### src/rtl/m3_dequant_zz_writer.sv
// m3_dequant_zz_writer: dequantizes decoded coefficients and writes them in zig-zag order to the S' DPRAM
module m3_dequant_zz_writer #(
  parameter logic [6:0] ADDR_BASE = 7'd0,
  parameter int         VAL_W     = 9
) (
  input  logic                    CLOCK_50_I,
  input  logic                    Resetn,
  input  logic                    Block_start,
  input  logic                    Q_matrix,
  input  logic                    coef_valid,
  output logic                    coef_ready,
  input  logic [1:0]              coef_cmd,
  input  logic signed [VAL_W-1:0] coef_value,
  input  logic [2:0]              coef_run,
  output logic [6:0]              RAM_address,
  output logic [31:0]             RAM_write_data,
  output logic                    RAM_we,
  output logic                    Block_done,
  output logic                    Overrun_err
);
  typedef enum logic [2:0] {S_ZZ_IDLE, S_ZZ_ACCEPT, S_ZZ_RUN, S_ZZ_FILL, S_ZZ_DONE} state_t;
  localparam logic [5:0] ZZ [64] = '{
    6'd0,  6'd1,  6'd8,  6'd16, 6'd9,  6'd2,  6'd3,  6'd10,
    6'd17, 6'd24, 6'd32, 6'd25, 6'd18, 6'd11, 6'd4,  6'd5,
    6'd12, 6'd19, 6'd26, 6'd33, 6'd40, 6'd48, 6'd41, 6'd34,
    6'd27, 6'd20, 6'd13, 6'd6,  6'd7,  6'd14, 6'd21, 6'd28,
    6'd35, 6'd42, 6'd49, 6'd56, 6'd57, 6'd50, 6'd43, 6'd36,
    6'd29, 6'd22, 6'd15, 6'd23, 6'd30, 6'd37, 6'd44, 6'd51,
    6'd58, 6'd59, 6'd52, 6'd45, 6'd38, 6'd31, 6'd39, 6'd46,
    6'd53, 6'd60, 6'd61, 6'd54, 6'd47, 6'd55, 6'd62, 6'd63};
  state_t      state_q, state_d;
  logic [5:0]  idx_q, idx_d;
  logic [3:0]  run_q, run_d;
  logic        qsel_q, qsel_d;
  logic        ready_q, ready_d, we_q, we_d, done_q, done_d, ovr_q, ovr_d;
  logic [6:0]  addr_q, addr_d;
  logic [31:0] data_q, data_d;
  logic        xfer, wr_val, wr, last;
  logic [5:0]  pos;
  logic [3:0]  diag;
  logic [2:0]  shift;
  logic [31:0] ext;
  assign coef_ready     = ready_q;
  assign RAM_we         = we_q;
  assign RAM_address    = addr_q;
  assign RAM_write_data = data_q;
  assign Block_done     = done_q;
  assign Overrun_err    = ovr_q;
  // next-state, write issue and dequantization; Block_start overrides any transfer
  always_comb begin
    pos    = ZZ[idx_q];
    diag   = {1'b0, pos[5:3]} + {1'b0, pos[2:0]};
    shift  = qsel_q ? (diag == 4'd0 ? 3'd3 : diag <= 4'd3 ? 3'd1 : diag <= 4'd5 ? 3'd2 :
                       diag <= 4'd7 ? 3'd3 : diag <= 4'd10 ? 3'd4 : 3'd5)
                    : (diag == 4'd0 ? 3'd3 : diag == 4'd1 ? 3'd2 : diag <= 4'd3 ? 3'd3 :
                       diag <= 4'd5 ? 3'd4 : diag <= 4'd7 ? 3'd5 : 3'd6);
    ext    = {{(32-VAL_W){coef_value[VAL_W-1]}}, coef_value};
    xfer   = state_q == S_ZZ_ACCEPT && coef_valid && !Block_start;
    wr_val = xfer && coef_cmd == 2'b00;
    wr     = wr_val || state_q == S_ZZ_RUN || state_q == S_ZZ_FILL;
    last   = wr && idx_q == 6'd63;
    we_d   = wr;
    addr_d = wr ? ADDR_BASE + {1'b0, pos} : 7'd0;
    data_d = wr_val ? ext << shift : 32'd0;
    done_d = state_q == S_ZZ_DONE;
    qsel_d = Block_start ? Q_matrix : qsel_q;
    idx_d  = Block_start ? 6'd0 : wr ? idx_q + 6'd1 : idx_q;
    run_d  = xfer && coef_cmd == 2'b01 ? (coef_run == 3'd0 ? 4'd8 : {1'b0, coef_run}) :
             state_q == S_ZZ_RUN ? run_q - 4'd1 : run_q;
    ovr_d  = Block_start ? 1'b0 : ovr_q || (state_q == S_ZZ_RUN && last && run_q != 4'd1);
    state_d = Block_start ? S_ZZ_ACCEPT : last ? S_ZZ_DONE :
              state_q == S_ZZ_ACCEPT ? (xfer && coef_cmd == 2'b01 ? S_ZZ_RUN :
                                        xfer && coef_cmd == 2'b10 ? S_ZZ_FILL : S_ZZ_ACCEPT) :
              state_q == S_ZZ_RUN ? (run_q == 4'd1 ? S_ZZ_ACCEPT : S_ZZ_RUN) :
              state_q == S_ZZ_FILL ? S_ZZ_FILL : S_ZZ_IDLE;
    ready_d = state_d == S_ZZ_ACCEPT;
  end
  // state and registered outputs; reset abandons any block in flight
  always_ff @(posedge CLOCK_50_I or negedge Resetn) begin
    if (!Resetn) begin
      state_q <= S_ZZ_IDLE;
      idx_q   <= 6'd0;
      run_q   <= 4'd0;
      qsel_q  <= 1'b0;
      ready_q <= 1'b0;
      we_q    <= 1'b0;
      addr_q  <= 7'd0;
      data_q  <= 32'd0;
      done_q  <= 1'b0;
      ovr_q   <= 1'b0;
    end else begin
      state_q <= state_d;
      idx_q   <= idx_d;
      run_q   <= run_d;
      qsel_q  <= qsel_d;
      ready_q <= ready_d;
      we_q    <= we_d;
      addr_q  <= addr_d;
      data_q  <= data_d;
      done_q  <= done_d;
      ovr_q   <= ovr_d;
    end
  end
endmodule
### config.mk
export PLATFORM = ihp-sg13g2
export DESIGN_NAME = m3_dequant_zz_writer
export DESIGN_NICKNAME = d
export VERILOG_FILES = /design/src/rtl/m3_dequant_zz_writer.sv
export SDC_FILE = /design/constraint.sdc
export NUM_CORES = 1
export LEC_CHECK = 0
export ABC_AREA = 1
export BUFFER_PORTS_ARGS = -buffer_cell sg13g2_buf_2
export CAP_MARGIN = 20
export CORE_MARGIN = 25
export CORE_UTILIZATION = 56
export DETAILED_ROUTE_END_ITERATION = 12
export HOLD_SLACK_MARGIN = 0.15
export PLACE_DENSITY = 0.92
export SKIP_LAST_GASP = 1
export SYNTH_ARGS = -nofsm -noshare
export SYNTH_HDL_FRONTEND = slang
export SYNTH_SLANG_ARGS = --single-unit
### constraint.sdc
create_clock -name CLOCK_50_I -period 2.5 [get_ports CLOCK_50_I]
set_input_delay 0.125 -clock CLOCK_50_I [delete_from_list [all_inputs] [get_ports CLOCK_50_I]]
set_output_delay 0.125 -clock CLOCK_50_I [all_outputs]
set_load 0.02 [all_outputs]
==> impl_metrics.yaml, run 1 <==
run_status:
  status: "complete, no violations"
timing:
  fin_ws_ps: 238
  slew_headroom: 0.892
  hold_viol: 0
  rsz0062_at_grt: "no"
  setup_viol: 0
  min_period_ps: 2260
  finalCritPeriodShare: 0.905
  clock-skew-final_ps: 6.92
  slew_violations: 0
  tns_ps: 0
  drv_fanout: 0
  fmax_mhz: 442
  holdWs_ps: 167
  worst_pin_slew_ps: 272
routing:
  drcViolationCount: 0
  dr_wl_metal3_um: 3960
  avgRoutedWirePerCell_um: 23.0
  wirelength_um: 10500
  drt_iter0_drc: 258
  ant_nets: 0
  wl_metal2_um: 5900
  vias: 2756
  viasPerCell: 6.03
  metal4_wirelength_um: 624
  first_pass_iters: 4
power_and_ir_drop:
  total_power_mw: 1.32
  power_density_nw_per_um2: 237
  p_sw_frac: 0.197
  p_seq_frac: 0.660
  intPower_mw: 1.06
  power.switching_mw: 0.261
  clkPwrFrac: 0.207
  ir_drop_v: 0.00279
  comb_power_share: 0.133
  power.leakage_nw: 201
floorplanning:
  die_x_um: 143
  die_y_um: 143
  core_area_um2: 8320
  taps: 0
  boundaryPins: 62
  num_rows: 24
  initial_utilization: 0.577
  dieArea_um2: 20300
logic_synthesis:
  synth_ff_type: "dfrbpq_1"
  synth_cell_type_count: 30
  synth-seq-cells: 38
  synth_area_per_cell_um2: 12.7
  yosysWarnings: 1
  syn-cell-area_um2: 4800
  yosysSeqAreaShare: 0.388
  syn_inst: 377
cts:
  insertion_delay_ps: 220
  clock_sinks: 38
  cts_tree: "built"
  cts_made_buffers: 9
  cts_buffer_depth: 2
  h-tree-depth: 3
  root_buffer: "buf_4"
  path_clk_slew_ps: 40
worst_setup_path:
  crit_arrival_ps: 2360
  crit_fanout: 8
  path_class: "flip-flop to flip-flop"
  critPathTopFamily: "simple AND/OR/NAND/NOR gates"
  crit_buf_inv: 2
  r2r_end: "RAM_write_data[11]"
  worstSetupEndpointType: "flip-flop"
  ff2ff_path_depth: 21
  reg2reg_slack_ps: 240
  crit_chain: "buf_4, nor2_2, nor2_1, a21oi_1, nand2_1, nand2_1, nand2_2, xnor2_1, nand2_2, nand3_1, nand2_2, nand2_2, nand3_1, nand2_1, nand2_1, nand2_2, buf_1, nand3_1, nand3_1, nand3_1, nand2_1"
  worstReg2RegStart: "idx_q[2]"
  worst_path_max_delay_cell: "dfrbpq_1"
  critical-path-max-stage-delay_ps: 250
  start_kind: "flip-flop"
  required_ps: 2600
place:
  place_ws_ps: 177
  io_buffer_count: 59
  routabilityCongestion: 0.525
  hpwl_um: 8340
job:
  cap_viol_max_count: 0
worst_hold_path:
  hp-start: "coef_cmd[0]"
  min_path_cells: 4
  whs_endpoint: "state_q[1]"
  hold_path_class: "input pin to flip-flop"
finish:
  fill_cells: 441
  drive_gt1_frac: 0.247
  multi_input_comb_area_um2: 2380
  fin_nets: 476
  area_delta_synth_final_pct: 15.9
  diodes: 0
  ff_latch_area_um2: 1870
grt:
  grt_overflow_total: 0
  antenna_found_initial: 0
  groute.usage.overall: 0.0707
  grt_first_pass_wirelength_um: 16300
  grt_pass1_vias: 2641
  grt_max_degree: 9
[worst register-to-register path: stages (launching register included)]
cell,delay (ps)
dfrbpq_1,250
buf_4,160
nor2_2,70
nor2_1,120
a21oi_1,90
nand2_1,50
nand2_1,110
nand2_2,70
xnor2_1,140
nand2_2,90
nand3_1,60
nand2_2,80
nand2_2,40
nand3_1,110
nand2_1,60
nand2_1,60
nand2_2,50
buf_1,150
nand3_1,160
nand3_1,90
nand3_1,90
nand2_1,40
[flip-flops by register name, summed over array words and instances, names as in the netlist]
register        flops
coef_ready          1
RAM_address         6
RAM_write_data     14
Block_done          1
run_q               4
state_q             3
idx_q               6
qsel_q              1
RAM_we              1
Overrun_err         1
[kinds of logic (layout without fill, tap and decap cells)]
logic type / count (synthesis) / after routing / synth area share
and+or+nand+nor: 211 / 211 / 0.374
buffers and inverters: 67 / 146 / 0.116
AOI/OAI and AO/OA: 56 / 56 / 0.109
DFF: 38 / 38 / 0.388
xor gates and xnor gates: 4 / 4 / 0.0121
other: 1 / 2 / 0.00151
[area by class of cell]
type                            instances  share of cell area
Multi-Input combinational cell        271               0.429
Sequential cell                        38               0.336
Timing Repair Buffer                   95               0.163
Inverter                               40              0.0450
Clock buffer                            9              0.0235
Tie cell                                2             0.00261
Clock inverter                          2             0.00196
[per-stage QoR]
step	cells	area, um^2	util
2_1_floorplan	378	4800	-
6_report	457	5560	0.668
3_5_place_dp	434	5210	0.626
3_3_place_gp	434	5210	0.626
4_1_cts	455	5510	0.663
5_1_grt	457	5560	0.668
[power by group through the flow]
stage	clock [mW]	sequential, mW	combinational, mW
after floorplan	0	0.882	0.109
after global placement	0	0.880	0.155
after detailed placement	0	0.881	0.160
after CTS	0.279	0.871	0.170
after global routing	0.304	0.874	0.193
final	0.273	0.871	0.175
[routing by layer]
| metal | global-route usage | share of wire | up-vias |
|---|---|---|---|
| Metal1 | - | - | 1400 |
| Metal2 | 0.198 | 0.56 | 1245 |
| Metal3 | 0.0971 | 0.38 | 109 |
| Metal4 | 0 | 0.059 | 2 |
| Metal5 | 0 | 0.0029 | - |
[synth_stat cells (all sizes together) (4+ instances only)]
master	instances	area [um^2]
nand2	100	791
nand3	54	490
inv	40	249
dfrbpq	38	1860
nor2	29	232
a21oi	27	245
buf	27	308
o21ai	24	218
nor3	10	90.7
nand2b	6	59.9
nor2b	4	39.9
xnor2	4	58.1
[timing repair]
item	CTS	global route
endpoints found under the hold margin	13	0
setup buffers	0	2
resized for setup	0	12
hold buffers	10	0
endpoints found under the setup margin	0	13
[how the worst max path moves through the flow]
stage / start / endpoint / slack (ps) / cells past startpoint
2_1_floorplan: idx_q[0] / RAM_write_data[9] / 640 / 21
4_1_cts: idx_q[2] / RAM_write_data[6] / 150 / 21
5_1_grt: idx_q[3] / RAM_write_data[12] / 1 / 22
3_5_place_dp: idx_q[2] / RAM_write_data[12] / 180 / 22
6_report: idx_q[2] / RAM_write_data[11] / 240 / 21
3_3_place_gp: idx_q[2] / RAM_write_data[10] / 270 / 19
[cell usage in the layout, fill, tap and decap left out, drive strengths merged, types with 3 or more instances in the layout]
cell type and instances:
nand2 100, inv 42, nor2b 4, nand2b 6, a21oi 27, buf 94
o21ai 24, dfrbpq 38, dlygate4sd3 10, and3 3, nor3 10, nand3 54
xnor2 4, nor2 29, a22oi 3
No activity file was read; power rests on OpenSTA's default activity.
==> run 2, diff against run 1 <==
--- a/config.mk
+++ b/config.mk
@@ -9,10 +9,11 @@
 export BUFFER_PORTS_ARGS = -buffer_cell sg13g2_buf_2
 export CAP_MARGIN = 20
 export CORE_MARGIN = 25
-export CORE_UTILIZATION = 56
+export CORE_UTILIZATION = 57
+export CTS_BUF_LIST = sg13g2_buf_4
 export DETAILED_ROUTE_END_ITERATION = 12
 export HOLD_SLACK_MARGIN = 0.15
-export PLACE_DENSITY = 0.92
+export PLACE_DENSITY = 0.93
 export SKIP_LAST_GASP = 1
 export SYNTH_ARGS = -nofsm -noshare
 export SYNTH_HDL_FRONTEND = slang
==> impl_metrics.yaml, run 2 (synthesis results as in run 1) <==
grt:
  grt_pass1_vias: 2683
  grt_first_pass_wirelength_um: 17300
  antenna_found_initial: 0
  grt_overflow_total: 0
  groute.usage.overall: 0.0774
  grt_max_degree: 9
finish:
  drive_gt1_frac: 0.241
  fin_util: 0.704
  diodes: 0
  final_common_cell: "nand2_1"
  fin_nets: 479
  design_area_um2: 5580
  largest_reg_flops: 14
  post_layout_nonfiller_instances: 460
  area_delta_synth_final_pct: 16.4
  layout_common_cells: "nand2_1 (80), buf_2 (63), nand3_1 (54)"
power_and_ir_drop:
  power_density_nw_per_um2: 238
  ir_drop_v: 0.00277
  power.leakage_nw: 179
timing:
  fmax_mhz: 433
  hold_viol: 0
  min_period_ps: 2310
  clock-skew-final_ps: 4.16
  slew_violations: 0
  worst_pin_slew_ps: 363
  holdWs_ps: 187
  slew_headroom: 0.855
  drv_fanout: 0
  finalCritPeriodShare: 0.923
  setup_viol: 0
  fin_ws_ps: 192
worst_setup_path:
  crit_fanout: 8
  worst_path_max_delay_cell: "dfrbpq_1"
  worstSetupEndpointType: "flip-flop"
  critical-path-max-stage-delay_ps: 230
  crit_chain: "buf_4, nor2_2, nor2_1, a21oi_1, nand2_1, nand2_1, nand2_2, xnor2_1, nand2_2, nand3_1, nand2_2, nand2_2, nand3_1, nand2_1, nand2_1, nand2_2, buf_1, nand3_1, nand2_2, nand2_1, nand3_1, nand2_1"
  required_ps: 2610
  start_kind: "flip-flop"
  crit_arrival_ps: 2410
  ff2ff_path_depth: 22
  path_class: "flip-flop to flip-flop"
floorplanning:
  core_area_um2: 7930
  dieArea_um2: 20100
  taps: 0
  boundaryPins: 62
  die_x_um: 142
  num_rows: 23
  initial_utilization: 0.605
  die_y_um: 142
routing:
  dr_wl_metal3_um: 4230
  avgRoutedWirePerCell_um: 24.5
  viasPerCell: 6.14
  drcViolationCount: 0
  vias: 2824
  first_pass_iters: 4
  metal4_wirelength_um: 721
  wirelength_um: 11300
  drt_iter0_drc: 265
  ant_nets: 0
  wl_metal2_um: 6280
place:
  hpwl_um: 8540
  place_ws_ps: 105
  routabilityCongestion: 0.564
  place_area_um2: 5200
  dp_cells: 433
  io_buffer_count: 59
job:
  cap_viol_max_count: 0
cts:
  cts_buffer_depth: 2
  cts_made_buffers: 9
  cts_tree: "built"
  clock_sinks: 38
  path_clk_slew_ps: 40
  root_buffer: "buf_4"
  h-tree-depth: 3
  insertion_delay_ps: 220
worst_hold_path:
  min_path_cells: 4
  hold_path_class: "input pin to flip-flop"
run_status:
  status: "complete, no violations"
[run 2: worst max-delay path: cells and delay by family (launching register included)]
kind	cells	cell delay (ps)
and+or+nand+nor	18	1430
DFF	1	230
xor gates and xnor gates	1	140
buffers and inverters	2	300
AOI/OAI and AO/OA	1	100
[run 2: worst paths after layout]
path / start / end / slack [ps]
max: idx_q[2] / RAM_write_data[8] / 190
min: coef_value[1] / RAM_write_data[1] / 190
max reg2reg: idx_q[2] / RAM_write_data[8] / 190
min reg2reg: state_q[1] / Block_done / 270
max in group asynchronous: Resetn / idx_q[5] / 1240
min in group asynchronous: Resetn / run_q[0] / 500
[run 2: what timing repair did]
action / 4_1_cts / 5_1_grt
setup buffers: 0 / 5
setup endpoints to repair: 0 / 13
hold buffers: 11 / 0
gates resized for setup: 0 / 10
endpoints found under the hold margin: 15 / 0
[run 2: layout make-up]
class	count	area [um^2]
Clock inverter	2	10.9
Clock buffer	9	131
Inverter	40	250
Multi-Input combinational cell	271	2380
Fill cell	396	2350
Tie cell	2	14.5
Sequential cell	38	1870
Timing Repair Buffer	98	933
[run 2: where the power goes]
part	internal, mW	switching [mW]
registers	0.859	0.0148
logic	0.0672	0.115
clock network	0.134	0.140
[run 2: routing by layer]
metal   vias up  GRT usage  share of wire
Metal4        5    0.00325          0.064
Metal2     1275      0.216           0.56
Metal5        -   0.000361         0.0041
Metal1     1404          -              -
Metal3      140      0.104           0.37
[run 2: metrics by stage]
| stage | total power, mW | setup TNS [ps] |
|---|---|---|
| finish | 1.33 | 0 |
| global placement | 1.03 | 0 |
| detailed placement | 1.04 | 0 |
| floorplan | 0.990 | 0 |
| global route | 1.38 | -1.14 |
| CTS | 1.32 | 0 |
==> run 3, diff against run 2 <==
--- a/config.mk
+++ b/config.mk
@@ -14,6 +14,7 @@
 export DETAILED_ROUTE_END_ITERATION = 12
 export HOLD_SLACK_MARGIN = 0.15
 export PLACE_DENSITY = 0.93
+export RECOVER_POWER = 25
 export SKIP_LAST_GASP = 1
 export SYNTH_ARGS = -nofsm -noshare
 export SYNTH_HDL_FRONTEND = slang
==> impl_metrics.yaml, run 3 (synthesis results as in run 1) <==
timing:
  clock-skew-final_ps: 3.13
  worst_pin_slew_ps: 342
  drv_fanout: 0
  hold_viol: 0
  min_period_ps: 2300
  finalCritPeriodShare: 0.922
  fmax_mhz: 434
  slew_headroom: 0.864
  slew_violations: 0
  setup_viol: 0
routing:
  ant_nets: 0
  first_pass_iters: 4
  vias: 2802
  viasPerCell: 6.09
  drcViolationCount: 0
  wirelength_um: 11200
  avgRoutedWirePerCell_um: 24.5
  drt_iter0_drc: 289
finish:
  post_layout_nonfiller_instances: 460
  layout_common_cells: "nand2_1 (80), nand3_1 (54), buf_1 (47)"
  final_common_cell: "nand2_1"
  multi_input_comb_area_um2: 2380
  fill_cells: 404
  drive_gt1_frac: 0.189
  area_delta_synth_final_pct: 15.5
  fin_util: 0.699
  ff_latch_area_um2: 1870
  diodes: 0
  largest_reg_flops: 14
  fin_nets: 479
worst_setup_path:
  worstSetupEndpointType: "flip-flop"
  crit_fanout: 8
  ff2ff_path_depth: 22
  required_ps: 2610
  path_class: "flip-flop to flip-flop"
  start_kind: "flip-flop"
  crit_arrival_ps: 2410
worst_hold_path:
  hold_path_class: "input pin to flip-flop"
  min_path_cells: 4
place:
  hpwl_um: 8540
  io_buffer_count: 59
  dp_cells: 433
  routabilityCongestion: 0.564
grt:
  groute.usage.overall: 0.0774
  grt_overflow_total: 0
  grt_pass1_vias: 2683
  grt_first_pass_wirelength_um: 17300
  antenna_found_initial: 0
  grt_max_degree: 9
cts:
  insertion_delay_ps: 220
  cts_buffer_depth: 2
  clock_sinks: 38
  path_clk_slew_ps: 40
  cts_tree: "built"
  cts_made_buffers: 9
  h-tree-depth: 3
  root_buffer: "buf_4"
power_and_ir_drop:
  ir_drop_v: 0.00255
  power_density_nw_per_um2: 240
  power.leakage_nw: 178
floorplanning:
  dieArea_um2: 20100
  taps: 0
  boundaryPins: 62
  core_area_um2: 7930
  num_rows: 23
  die_x_um: 142
  die_y_um: 142
  initial_utilization: 0.605
job:
  cap_viol_max_count: 0
run_status:
  status: "complete, no violations"
[run 3: cell count changes in the layout (fill, tap and decap cells not counted)]
cell / change
buf_1: +24
buf_2: -24
[run 3: metal layers]
layer	global-route usage	vias up	wire length, um
Metal2	0.216	1241	6160
Metal4	0.00325	5	835
Metal5	0.000361	-	46
Metal1	-	1405	-
Metal3	0.104	151	4200
[run 3: where the power goes]
part / switching, mW / internal [mW]
clock: 0.139 / 0.134
sequential: 0.0149 / 0.859
combinational: 0.115 / 0.0655
[run 3: layout make-up]
type | instances | share of cell area
Inverter | 40 | 0.0452
Multi-Input combinational cell | 271 | 0.429
Timing Repair Buffer | 98 | 0.160
Clock buffer | 9 | 0.0236
Sequential cell | 38 | 0.337
Tie cell | 2 | 0.00262
Clock inverter | 2 | 0.00197
[run 3: final timing paths]
check                           slack [ps]           endpoint          start
worst max-delay path                   200  RAM_write_data[8]       idx_q[1]
worst min-delay path                   190  RAM_write_data[1]  coef_value[1]
worst max register to register         200  RAM_write_data[8]       idx_q[1]
worst min register to register         270         Block_done     state_q[1]
max in group asynchronous             1180           idx_q[5]         Resetn
min in group asynchronous              570           run_q[0]         Resetn
[run 3: critical path: stages (launching register included)]
cell      delay [ps]
dfrbpq_2         250
buf_1            170
nand2_1          160
nand2_1           70
nand2_1           50
nor2_1            60
nor2_1            50
nor2_2           100
xnor2_1          170
nand2_2           90
nand3_1           60
nand2_2           90
nand2_2           50
nand3_1          100
nand2_1           70
nand2_1           80
nand2_2           50
buf_1            150
nand3_1          150
nand2_2           60
nand2_1           60
nand3_1           60
nand2_1           60
[run 3: timing repair]
item / in CTS / in global routing
hold buffers: 11 / 0
hold endpoints to repair: 15 / 0
setup buffers: 0 / 5
resized for setup: 0 / 10
endpoints found under the setup margin: 0 / 13
[run 3: metrics by stage]
stage | total power [mW] | hold WS [ps] | TNS [ps] | setup WS [ps] | area [um^2]
finish | 1.33 | 186 | 0 | 196 | 5540
global route | 1.38 | 171 | -1.14 | -1.14 | 5540
global placement | 1.03 | 256 | 0 | 244 | 5200
floorplan | 0.990 | 178 | 0 | 641 | 4800
CTS | 1.32 | 173 | 0 | 77.9 | 5520
detailed placement | 1.04 | 256 | 0 | 105 | 5200
